==> config.mk <==
export PLATFORM = asap7
export DESIGN_NAME = v810_sysreg_ctx
export DESIGN_NICKNAME = d
export VERILOG_FILES = /design/src/rtl/v810_sysreg_ctx.sv
export SDC_FILE = /design/constraint.sdc
export NUM_CORES = 1
export LEC_CHECK = 0
export BUFFER_PORTS_ARGS = -buffer_cell BUFx4_ASAP7_75t_R
export CAP_MARGIN = 0
export CORE_MARGIN = 2
export CORE_UTILIZATION = 55
export CORNER = WC
export CTS_CLUSTER_SIZE = 12
export DETAILED_ROUTE_END_ITERATION = 8
export PLACE_DENSITY = 0.77
export SYNTH_ARGS = -nofsm -noshare
export SYNTH_HDL_FRONTEND = slang
export SYNTH_SLANG_ARGS = --single-unit
export TNS_END_PERCENT = 100
==> constraint.sdc <==
# times in ps, capacitances in fF
create_clock -name i_clk -period 575 [get_ports i_clk]
set_input_delay 86.25 -clock i_clk [delete_from_list [all_inputs] [get_ports i_clk]]
set_output_delay 86.25 -clock i_clk [all_outputs]
set_load 0.5 [all_outputs]
==> src/rtl/v810_sysreg_ctx.sv <==
// rtl/v810_sysreg_ctx.sv - V810 system register file with exception entry / RETI context engine.
// Optional ADTRE register and address-trap hit output under V810_SYSREG_ADTRE_EN.
module v810_sysreg_ctx #(
    parameter logic [31:0] PIR_VALUE  = 32'h0000_8100,
    parameter logic [31:0] TKCW_VALUE = 32'h0000_00E0,
    parameter logic [31:0] CHCW_MASK  = 32'h0000_0002
) (
    input  logic        i_clk,
    input  logic        i_resn,
    input  logic        i_ce,
    input  logic [4:0]  i_ra,
    output logic [31:0] o_rd,
    input  logic [4:0]  i_wa,
    input  logic [31:0] i_wd,
    input  logic        i_we,
    output logic [31:0] o_psw,
    input  logic        i_exc_req,
    input  logic        i_exc_int,
    input  logic [3:0]  i_exc_lvl,
    input  logic [15:0] i_exc_cc,
    input  logic [31:0] i_exc_pc,
    output logic        o_exc_ack,
    input  logic        i_reti_req,
    output logic        o_reti_ack,
    output logic [31:0] o_reti_pc,
`ifdef V810_SYSREG_ADTRE_EN
    input  logic [31:0] i_adtre_pc,
    output logic        o_adtre_hit,
`endif
    output logic        o_fatal
);

    localparam logic [4:0] SR_EIPC  = 5'd0;
    localparam logic [4:0] SR_EIPSW = 5'd1;
    localparam logic [4:0] SR_FEPC  = 5'd2;
    localparam logic [4:0] SR_FEPSW = 5'd3;
    localparam logic [4:0] SR_ECR   = 5'd4;
    localparam logic [4:0] SR_PSW   = 5'd5;
    localparam logic [4:0] SR_PIR   = 5'd6;
    localparam logic [4:0] SR_TKCW  = 5'd7;
    localparam logic [4:0] SR_CHCW  = 5'd24;
`ifdef V810_SYSREG_ADTRE_EN
    localparam logic [4:0] SR_ADTRE = 5'd25;
`endif

    localparam logic [31:0] PC_MASK  = 32'hFFFF_FFFE;
    localparam logic [31:0] PSW_MASK = 32'h000F_F3FF;

    localparam int PSW_ID = 12;
    localparam int PSW_AE = 13;
    localparam int PSW_EP = 14;
    localparam int PSW_NP = 15;

    typedef enum logic [2:0] {S_IDLE, S_SAVE, S_UPD, S_REST, S_HALT} state_t;

    state_t      r_state;
    state_t      w_state_nxt;
    logic [31:0] r_eipc;
    logic [31:0] r_eipsw;
    logic [31:0] r_fepc;
    logic [31:0] r_fepsw;
    logic [31:0] r_ecr;
    logic [31:0] r_psw;
    logic [31:0] r_chcw;
    logic [31:0] r_reti_pc;
    logic        r_fatal;
    logic        r_lat_int;
    logic [3:0]  r_lat_lvl;
    logic [15:0] r_lat_cc;
    logic [31:0] r_lat_pc;
    logic        r_lat_ep;
    logic [31:0] w_rd;
    logic [31:0] w_psw_upd;
    logic [31:0] w_reti_src;
    logic [4:0]  w_lvl_inc;
`ifdef V810_SYSREG_ADTRE_EN
    logic [31:0] r_adtre;
    logic        r_adtre_match_d;
    logic        w_adtre_match;
`endif

    always_ff @(posedge i_clk or negedge i_resn) begin
        if (!i_resn) begin
            r_state <= S_IDLE;
        end else if (i_ce) begin
            r_state <= w_state_nxt;
        end
    end

    always_comb begin
        w_state_nxt = r_state;
        o_exc_ack   = 1'b0;
        o_reti_ack  = 1'b0;
        case (r_state)
            S_IDLE: begin
                if (i_exc_req) begin
                    w_state_nxt = r_psw[PSW_NP] ? S_HALT : S_SAVE;
                end else if (i_reti_req) begin
                    w_state_nxt = S_REST;
                end
            end
            S_SAVE: w_state_nxt = S_UPD;
            S_UPD: begin
                w_state_nxt = S_IDLE;
                o_exc_ack   = i_ce;
            end
            S_REST: begin
                w_state_nxt = S_IDLE;
                o_reti_ack  = i_ce;
            end
            S_HALT:  w_state_nxt = S_HALT;
            default: w_state_nxt = S_IDLE;
        endcase
    end

    // Exception-level PSW update: the level chosen in SAVE decides EP vs NP.
    always_comb begin
        w_lvl_inc = {1'b0, r_lat_lvl} + 5'd1;
        w_psw_upd = r_psw;
        if (r_lat_ep) begin
            w_psw_upd[PSW_NP] = 1'b1;
        end else begin
            w_psw_upd[PSW_EP] = 1'b1;
        end
        w_psw_upd[PSW_ID] = 1'b1;
        w_psw_upd[PSW_AE] = 1'b0;
        if (r_lat_int) begin
            w_psw_upd[19:16] = w_lvl_inc[4] ? 4'hF : w_lvl_inc[3:0];
        end
    end

    assign w_reti_src = r_psw[PSW_NP] ? r_fepc : r_eipc;

    // LDSR is applied first so that FSM writes later in the block take priority.
    always_ff @(posedge i_clk or negedge i_resn) begin
        if (!i_resn) begin
            r_eipc    <= '0;
            r_eipsw   <= '0;
            r_fepc    <= '0;
            r_fepsw   <= '0;
            r_ecr     <= '0;
            r_psw     <= 32'h0000_8000;
            r_chcw    <= '0;
            r_reti_pc <= '0;
            r_fatal   <= 1'b0;
            r_lat_int <= 1'b0;
            r_lat_lvl <= '0;
            r_lat_cc  <= '0;
            r_lat_pc  <= '0;
            r_lat_ep  <= 1'b0;
        end else if (i_ce) begin
            if (i_we) begin
                case (i_wa)
                    SR_EIPC:  r_eipc  <= i_wd & PC_MASK;
                    SR_EIPSW: r_eipsw <= i_wd & PSW_MASK;
                    SR_FEPC:  r_fepc  <= i_wd & PC_MASK;
                    SR_FEPSW: r_fepsw <= i_wd & PSW_MASK;
                    SR_PSW:   r_psw   <= i_wd & PSW_MASK;
                    SR_CHCW:  r_chcw  <= i_wd & CHCW_MASK;
                    default: ;
                endcase
            end
            case (r_state)
                S_IDLE: begin
                    if (w_state_nxt == S_SAVE) begin
                        r_lat_int <= i_exc_int;
                        r_lat_lvl <= i_exc_lvl;
                        r_lat_cc  <= i_exc_cc;
                        r_lat_pc  <= i_exc_pc & PC_MASK;
                    end
                    if (w_state_nxt == S_HALT) begin
                        r_fatal <= 1'b1;
                    end
                end
                S_SAVE: begin
                    r_lat_ep <= r_psw[PSW_EP];
                    if (r_psw[PSW_EP]) begin
                        r_fepc        <= r_lat_pc;
                        r_fepsw       <= r_psw;
                        r_ecr[31:16]  <= r_lat_cc;
                    end else begin
                        r_eipc        <= r_lat_pc;
                        r_eipsw       <= r_psw;
                        r_ecr[15:0]   <= r_lat_cc;
                    end
                end
                S_UPD: r_psw <= w_psw_upd;
                S_REST: begin
                    r_psw     <= r_psw[PSW_NP] ? r_fepsw : r_eipsw;
                    r_reti_pc <= w_reti_src;
                end
                default: ;
            endcase
        end
    end

`ifdef V810_SYSREG_ADTRE_EN
    always_ff @(posedge i_clk or negedge i_resn) begin
        if (!i_resn) begin
            r_adtre         <= '0;
            r_adtre_match_d <= 1'b0;
        end else if (i_ce) begin
            if (i_we && (i_wa == SR_ADTRE)) begin
                r_adtre <= i_wd & PC_MASK;
            end
            r_adtre_match_d <= w_adtre_match;
        end
    end

    assign w_adtre_match = r_psw[PSW_AE] && (i_adtre_pc == r_adtre);
    assign o_adtre_hit   = w_adtre_match && !r_adtre_match_d;
`endif

    always_comb begin
        w_rd = '0;
        case (i_ra)
            SR_EIPC:  w_rd = r_eipc;
            SR_EIPSW: w_rd = r_eipsw;
            SR_FEPC:  w_rd = r_fepc;
            SR_FEPSW: w_rd = r_fepsw;
            SR_ECR:   w_rd = r_ecr;
            SR_PSW:   w_rd = r_psw;
            SR_PIR:   w_rd = PIR_VALUE;
            SR_TKCW:  w_rd = TKCW_VALUE;
            SR_CHCW:  w_rd = r_chcw;
`ifdef V810_SYSREG_ADTRE_EN
            SR_ADTRE: w_rd = r_adtre;
`endif
            default:  w_rd = '0;
        endcase
    end

    // RETI_PC is live in the ack cycle, then held in a register.
    assign o_rd      = w_rd;
    assign o_psw     = r_psw;
    assign o_fatal   = r_fatal;
    assign o_reti_pc = (r_state == S_REST) ? w_reti_src : r_reti_pc;

endmodule

# Word level (Yosys, flattened, before mapping)
# Cells that the tools add are included.
[word_totals] word_cells=96 output_inout_bits=99 ff_bits=282 in_bits=101
[classes] reduce_logical=18 eq_ne=22 addsub=1 n_bitwise=2 muxes=33
[ops] op="2-to-1 mux 32 bit" count=21
[ops] op="case mux 32 bit (9 select lines)" count=1
[ops] op="case mux 32 bit (2 select lines)" count=1
[ops] op="equality test 5 x 3 -> 1 bit, second input constant" count=5
[ops] op="equality test 5 x 2 -> 1 bit, second input constant" count=4
[ops] op="AND reduction 3 bit" count=6
[ops] op="AND reduction 4 bit" count=4
[ops] op="equality test 5 x 1 -> 1 bit, second input constant" count=2
[ops] op="equality test 5 bit, second input constant" count=2
[ops] op="logical NOT 5 bit" count=2
[ops] op="2-to-1 mux 3 bit" count=3
[ops] op="case mux 3 bit (3 select lines)" count=1
[ops] op="2-to-1 mux 4 bit" count=2
[ops] op="equality test 3 x 1 -> 1 bit, second input constant" count=2
[ops] op="equality test 3 x 2 -> 1 bit, second input constant" count=2
[ops] op="equality test 3 bit, second input constant" count=2
[ops] op="!= test 2 bit, second input constant" count=3
[ops] op="nonzero test 3 bit" count=2
[ops] op="adder 4 x 1 -> 5 bit, second input constant" count=1
[ops] op="2-to-1 mux 1 bit" count=4
[ops] op="nonzero test 2 bit" count=2
[ops] op="logical NOT 3 bit" count=1
[ops] op="inverter 1 bit" count=2
[ops] op="AND reduction 2 bit" count=1

# Depth between registers and ports, before layout
# Gate-level depths: netlist (run 1).
[logic_depth] ltp_word=5 ltp_mapped=9 ltp_nobuf=5

# Least setup slack after synthesis (run 1)
# Ideal clock, no wire load.
[synth_timing] kind="register to output" start="reg r_psw[15] (netlist: o_psw[15])" end="out o_reti_pc[12]" required_time_ps=488.8 arrival_ps=380.0 setup_slack_ps=108.8 path_stages_with_launch=7 path_buffers=3 path_cell_list="DFFASRHQNx1 BUFx2 INVx1 BUFx2 BUFx3 AOI21x1 OA21x2"
[synth_between] elab_chain_cells=2
[synth_lines] element="start, declared" line="63" rtl="logic [31:0] r_psw;"
[synth_lines] element="start signal, assigned" line="158" rtl="SR_PSW: r_psw <= i_wd & PSW_MASK;"
[synth_lines] element="start signal, assigned" line="187" rtl="S_UPD: r_psw <= w_psw_upd;"
[synth_lines] element="start signal, assigned" line="189" rtl="r_psw <= r_psw[PSW_NP] ? r_fepsw : r_eipsw;"
[synth_lines] element="2-to-1 mux 32 bit" line="132" rtl="assign w_reti_src = r_psw[PSW_NP] ? r_fepc : r_eipc;"
[synth_lines] element="2-to-1 mux 32 bit" line="237" rtl="assign o_reti_pc = (r_state == S_REST) ? w_reti_src : r_reti_pc;"
[synth_lines] element="end, declared" line="25" rtl="output logic [31:0] o_reti_pc,"
# Every way passes these cells.

# Worst setup path after layout (run 1)
[layout_timing] start="reg r_state[0]" end="out o_reti_pc[3]"
[layout_between] elab_chain_cells=2
[layout_lines] element="start, declared" line="56" rtl="state_t r_state;"
[layout_lines] element="start signal, assigned" line="86" rtl="r_state <= w_state_nxt;"
[layout_lines] element="equality test 3 x 2 -> 1 bit" line="237"
[layout_lines] element="2-to-1 mux 32 bit" line="237"
# Every way passes these cells.

==> metrics.txt, run 1 <==
IO buf count 198; CP Cell Sequence BUFx3, OR3x2, BUFx12f, NAND2x1, OA21x2, BUFx4; reported leakage power around 3.0 uW; Hold Violations, Final 0; timing-limited maximum frequency between 1.5 and 2 GHz; clock period minus worst slack ~610 ps; Ys Warns 1; violations in the final reports setup timing; number of detailed-routing iterations run before antenna repair 5; root cell of the clock tree BUFx4; total area of sequential cells roughly 110 um2; routed length per placed instance approximately 2.9 um; starting density of the core 55.7%; Overflow after GRT 0; startpoint types flop; number of diodes added for antenna fixing 0; sequential share of the synthesized area between 40% and 50%; total negative slack for setup checks -956 ps; share of the synthesized area in the top cell type between 40 and 50%; library cell occupying the most area in the post-synthesis netlist DFFASRHQNx1; final-report max-slew violation count 0; Reg-to-Reg End o_psw[19]$_DFFE_PN0P_; crit-path leading delay family buffers and inverters; worst-case setup margin in the final layout -36.3 ps; setup repair after global routing missed its margin true; H-tree levels 2; vias in the first global route around 16,000; Hold/Removal Path Class input pin to flop; wire length the detailed router placed on M2 2.08 mm; multi-input logic area between 100 and 150 um2; layout overhead on the synthesized area 23.3%; share of synthesized registers carrying an async set or reset 100%; total track usage between 10% and 20%; fin util between 60 and 70%; number of violations reported at the end of detailed-routing iteration 0 around 620; post-synthesis cell type count 36; worst max-slew margin expressed relative to the limit 19.5%; pin count of the biggest net entering global routing 66; post-CTS clock slew at the launch and capture registers of the worst setup and hold paths 23 ps; clock buffers created by TritonCTS 36; Longest Clk Path Bufs 3; DIE AREA ~600 um2; Placement Rows 75; worst-path maximum fanout 15; Clock Sink Count 282; post-route cell area 283 um2; Maximum Capacitance Violations 0; IO Count 200; Tcrit/Tclk final 106%; y dimension of the die around 24 um; area of the placeable core 412 um2; clock latency at the later pin of the worst-skew pair ~150 ps; worst stage delay on the critical path about 100 ps; Max Clock Skew between 10 and 15 ps; worst-path cell with the longest stage delay DFFASRHQNx1; largest voltage drop on the vdd net 3.21 mV; floorplan die width between 20 and 25 um; fraction of layout cells with a size suffix above 1 approximately 33%; number of register bits inferred by synthesis between 200 and 300; startpoint-to-endpoint class of the critical path flop to output pin; number of instances on the worst hold path 3; number of filler cells placed in the layout slightly above 2,000; synthesized area about 230 um2; mean post-synth cell area 0.146 um2; routed length on M4 about 1.3 mm; measured slew at the worst slew-check pin ~260 ps; amount of wire on M3 after detailed routing 3.06 mm; endpoint of the worst hold path r_lat_pc[12]$_DFFE_PN0P_; CTS tree built; worst slack on hold paths approximately 9.4 ps; Post-Route WL 6.75 mm; dominant synthesized flop cell DFFASRHQNx1; data arrival time at the worst-slack endpoint 525 ps; Via-to-Cell Ratio 8.08; final routed DRC violation total 0; power density over cell area 8600 nW/um2; critical hold path startpoint i_exc_pc[12]; wire length of the first global-routing pass just under 10 mm; most instantiated cells after synthesis DFFASRHQNx1, INVx1, AO21x1; Syn Inst Count between 1,500 and 2,000; placed wire-length estimate after detailed placement between 4 and 5 mm; reg-to-reg startpoint o_psw[15]$_DFFE_PN1P_; Final ANT Viol Nets 0; cell area after placement approximately 260 um2; buffer and inverter count on the worst path 3; R2R setup slack roughly 34 ps; number of vias in the routed layout between 15,000 and 20,000; final weighted congestion of routability-driven global placement around 0.63; sort of element at the end of the critical path output pin; Post-layout nets about 2,300; biggest area contributors in the synthesized netlist DFFASRHQNx1, OAI22x1, AO21x1; status finished, violations left; worst reg-to-reg path cell count 9; most frequent cell after synthesis DFFASRHQNx1; Setup Viol. Count Final 32; required time worst endpoint between 400 and 500 ps
[report_power, final]
part / leakage (uW) / total, uW / internal (uW) / switching (uW)
combinational: 2.13 / 1010 / 547 / 459
clock: 0.156 / 377 / 213 / 164
sequential: 0.682 / 1050 / 782 / 267
total: 2.97 / 2440 / 1540 / 890
[kinds of logic after synthesis]
logic type	synth area share, %
AOI/OAI and AO/OA	29.9
other	0.0191
buffers and inverters	8.11
DFF	46.6
and+or+nand+nor	15.4
[cell usage in the layout (no fill, tap or decap), types with 80 or more instances in the layout]
| cell type | instances |
|---|---|
| DFFASRHQNx1 | 282 |
| TIEHIx1 | 282 |
| BUFx4 | 193 |
| BUFx2 | 187 |
| INVx1 | 161 |
| AO21x1 | 138 |
| NOR2x1 | 111 |
| AOI21x1 | 101 |
| OAI22x1 | 99 |
| OA21x2 | 87 |
| NAND2x1 | 80 |
[registers in the layout, indices dropped and copies added (netlist names)]
name / cells
r_lat_pc: 31
r_fepsw: 32
r_lat_lvl: 4
r_fepc: 32
o_psw: 32
r_eipsw: 32
r_ecr: 32
r_lat_ep: 1
r_chcw: 1
r_lat_int: 1
r_state: 3
r_eipc: 32
o_fatal: 1
r_reti_pc: 32
r_lat_cc: 16
[per-layer routing]
metal  global-route usage (%)  vias up  part of all wire, %
M4                       6.03      254                   19
M1                          -     6429                    -
M3                       24.4     1956                   45
M5                       3.91        9                  4.8
M6                     0.0410        2                0.059
M2                       30.5    10185                   31
M7                      0.123        -                    0
[layout make-up]
type / count / share of cell area, %
sequential: 282 / 37.8
multi-input combinational: 978 / 36.9
timing repair buffer: 414 / 13.8
tie: 282 / 4.36
clock buffer: 58 / 2.97
inverter: 165 / 2.59
tap: 150 / 1.55
clock inverter: 3 / 0.0824
[through the flow]
stage               total power, uW  instances  setup WS (ps)
global route                   2510       2332          -59.4
global placement               1970       2128           28.6
finish                         2440       2332          -36.3
floorplan                      1720       1851            109
detailed placement             1990       2128           27.7
CTS                            2400       2273          -39.5
[how the worst max path moves through the flow]
stage / start / endpoint / slack (ps) / cells after the start
finish: r_state[0]$_DFFE_PN0P_ / o_reti_pc[3] / -36 / 6
global route: r_state[0]$_DFFE_PN0P_ / o_reti_pc[3] / -59 / 6
CTS: r_state[0]$_DFFE_PN0P_ / o_reti_pc[3] / -40 / 6
detailed placement: i_ra[2] / o_rd[6] / 28 / 7
global placement: i_ra[2] / o_rd[6] / 29 / 7
floorplan: o_psw[15]$_DFFE_PN1P_ / o_reti_pc[12] / 109 / 6
[tightest hold or removal path: stages]
cell and delay (ps):
BUFx2 25, BUFx4 37, AO21x1 32
[repair_timing]
action | in CTS | in global routing
hold endpoints to repair | 121 | 57
setup buffers | 9 | 3
hold buffers | 71 | 54
pin swaps | 1 | 2
setup endpoints to repair | 34 | 35
cloned | 4 | 2
Note: power is estimated with default switching activity, not from simulation.
==> run 2: changes to the inputs <==
==> constraint.sdc (replaced) <==
# times in ps, capacitances in fF
create_clock -name i_clk -period 730 [get_ports i_clk]
set_input_delay 109.5 -clock i_clk [delete_from_list [all_inputs] [get_ports i_clk]]
set_output_delay 109.5 -clock i_clk [all_outputs]
set_load 0.5 [all_outputs]
==> metrics.txt, run 2 (same netlist as run 1, synthesis figures left out) <==
H-tree levels 2 (unchanged); wire length the detailed router placed on M2 2.02 mm (-2.9%); Tcrit/Tclk final a little over nine tenths; number of violations reported at the end of detailed-routing iteration 0 506 (-18%); Longest Clk Path Bufs 3 (unchanged); CP Cell Sequence OR3x1, BUFx5, NAND2x1, OA21x2, BUFx4; Reg-to-Reg End r_fepc[14]$_DFFE_PN0P_; vias in the first global route 15,250 (-6.9%); number of cells upsized or downsized after cts 0; status finished clean; proportion of power drawn by flip-flops and latches 43.8% (+0.7 points); wire length of the first global-routing pass 9.30 mm (-4.7%); worst-path maximum fanout 63 (+48); clock buffers created by TritonCTS 36 (unchanged); post-CTS clock slew at the launch and capture registers of the worst setup and hold paths 23 ps (about the same); IO buf count 198 (unchanged); number of diodes added for antenna fixing 0 (unchanged); Placed Cells 2,101 (-1.3%); number of detailed-routing iterations run before antenna repair 4 (-1); startpoint types flop; Final ANT Viol Nets 0 (unchanged); final weighted congestion of routability-driven global placement 0.610 (-3.2%); routed length on M4 1.18 mm (-7.5%); area of the placeable core 412 um2 (unchanged); Via-to-Cell Ratio 8.23 (+1.8%); relative contribution of the clock network to total power 16.4% (+0.9 points); DIE AREA 597 um2 (unchanged); Overflow after GRT 0 (unchanged); y dimension of the die 24.4 um (unchanged); final-report max-slew violation count 0 (unchanged); total negative slack for setup checks 0 ps (+956 ps); Placement Rows 75 (unchanged); Max Clock Skew 12.8 ps (+2.44 ps); IO Count 200 (unchanged); startpoint-to-endpoint class of the critical path flop to output pin; clock period minus worst slack 694 ps; root cell of the clock tree BUFx4; total net switching power 682 uW (-23%); Comb power frac 39.8% (-1.6 points); Hold Violations, Final 0 (unchanged); final routed DRC violation total 0 (unchanged); Clock Sink Count 282 (unchanged); worst-path cell with the longest stage delay DFFASRHQNx1; required time worst endpoint 621 ps (+132 ps); R2R setup slack 143 ps (+109 ps); largest voltage drop on the vdd net 2.94 mV (-8.4%); power density over cell area 6910 nW/um2 (-20%); internal power contribution 1200 uW (-22%); number of vias in the routed layout 18,211 (-3.3%); routed length per placed instance 2.90 um (+0.32%); sort of element at the end of the critical path output pin; fin util 66.0% (-2.6 points); setup repair after global routing missed its margin false; clock latency at the later pin of the worst-skew pair 146 ps (-2 ps); most frequent cells in the layout DFFASRHQNx1, TIEHIx1, BUFx4; placed wire-length estimate after detailed placement 4.49 mm (-3.9%); floorplan die width 24.4 um (unchanged); measured slew at the worst slew-check pin 286 ps (+29.0 ps); worst max-slew margin expressed relative to the limit 10.5% (-9.1 points); timing-limited maximum frequency approximately 1.4 GHz; amount of wire on M3 after detailed routing 2.98 mm (-2.5%); reported leakage power 2.76 uW (-6.8%); fraction of layout cells with a size suffix above 1 29.0% (-4.3 points); pin count of the biggest net entering global routing 85 (+29%); Maximum Capacitance Violations 0 (unchanged); final non-filler cell total 2,214 (-5.1%); worst stage delay on the critical path 139 ps (+36 ps); CTS tree built; Post-layout nets 2,142 (-5.2%); switching share of total power 36.2% (-0.30 points); Hold/Removal Path Class input pin to async pin; worst reg-to-reg path cell count 6 (-3); reg-to-reg startpoint r_state[0]$_DFFE_PN0P_; total track usage 12.5% (-0.63 points); layout overhead on the synthesized area 18.6%; Setup Viol. Count Final 0 (-100%); starting density of the core 55.7% (unchanged); data arrival time at the worst-slack endpoint 584 ps (+59 ps); Post-Route WL 6.43 mm (-4.8%)
## run 2: changes by cell type in the layout (fill, tap and decap cells not counted), moves of 2 or more
cell,change
BUFx4f,-2
BUFx2,-94
BUFx6f,-12
BUFx4,+9
BUFx5,-5
BUFx3,-11
NAND2x2,-6
BUFx12f,-3
NAND2x1,+6
## run 2: cell type report
class                           instances  area, um2
Timing Repair Buffer                  296       28.3
Clock inverter                          2      0.146
Clock buffer                           59       8.92
Sequential cell                       282        107
Multi-Input combinational cell        978        104
Tie cell                              282       12.3
Inverter                              165       7.30
Fill cell                            2107        140
Tap cell                              150       4.37
## run 2: how the worst max path moves through the flow
stage / startpoint / end / depth (start not counted)
2_1_floorplan: i_ra[2] / o_rd[20] / 7
3_3_place_gp: i_ra[2] / o_rd[12] / 7
3_5_place_dp: i_ra[2] / o_rd[12] / 7
4_1_cts: r_state[1]$_DFFE_PN0P_ / o_reti_pc[11] / 5
5_1_grt: r_state[0]$_DFFE_PN0P_ / o_reti_pc[28] / 6
6_report: r_state[1]$_DFFE_PN0P_ / o_reti_pc[24] / 5
## run 2: power by group through the flow
stage               registers, uW  clock network [uW]  logic (uW)
floorplan                     777                   0         581
global placement              821                   0         728
detailed placement            825                   0         737
CTS                           818                 308         741
global route                  832                 321         784
finish                        825                 308         748
## run 2: through the flow
step	power [uW]	hold WS (ps)	instance area (um2)	setup slack [ps]
finish	1880	10.4	272	36.3
global route	1940	0.0117	272	12.3
CTS	1870	0.0463	269	36.0
detailed placement	1560	86.0	259	97.0
global placement	1550	84.0	259	98.6
floorplan	1360	66.7	242	235
## run 2: worst max-delay path: cells and delay by family, from the launching register on
kind	cells	cell delay (ps)
and+or+nand+nor	2	113
buffers and inverters	2	127
AOI/OAI and AO/OA	1	37
DFF	1	139
## run 2: metal layers
| metal | vias up | share of wire [%] | GRT usage [%] |
|---|---|---|---|
| M7 | - | 0 | 0 |
| M6 | 0 | 0 | 0 |
| M5 | 0 | 3.8 | 2.95 |
| M4 | 212 | 18 | 5.50 |
| M3 | 1836 | 46 | 23.6 |
| M2 | 9970 | 31 | 29.7 |
| M1 | 6193 | - | - |
## run 2: what timing repair did
action,CTS,global route
hold endpoints to repair,82,62
setup buffers,1,0
endpoints found under the setup margin,32,0
hold buffers,3,48
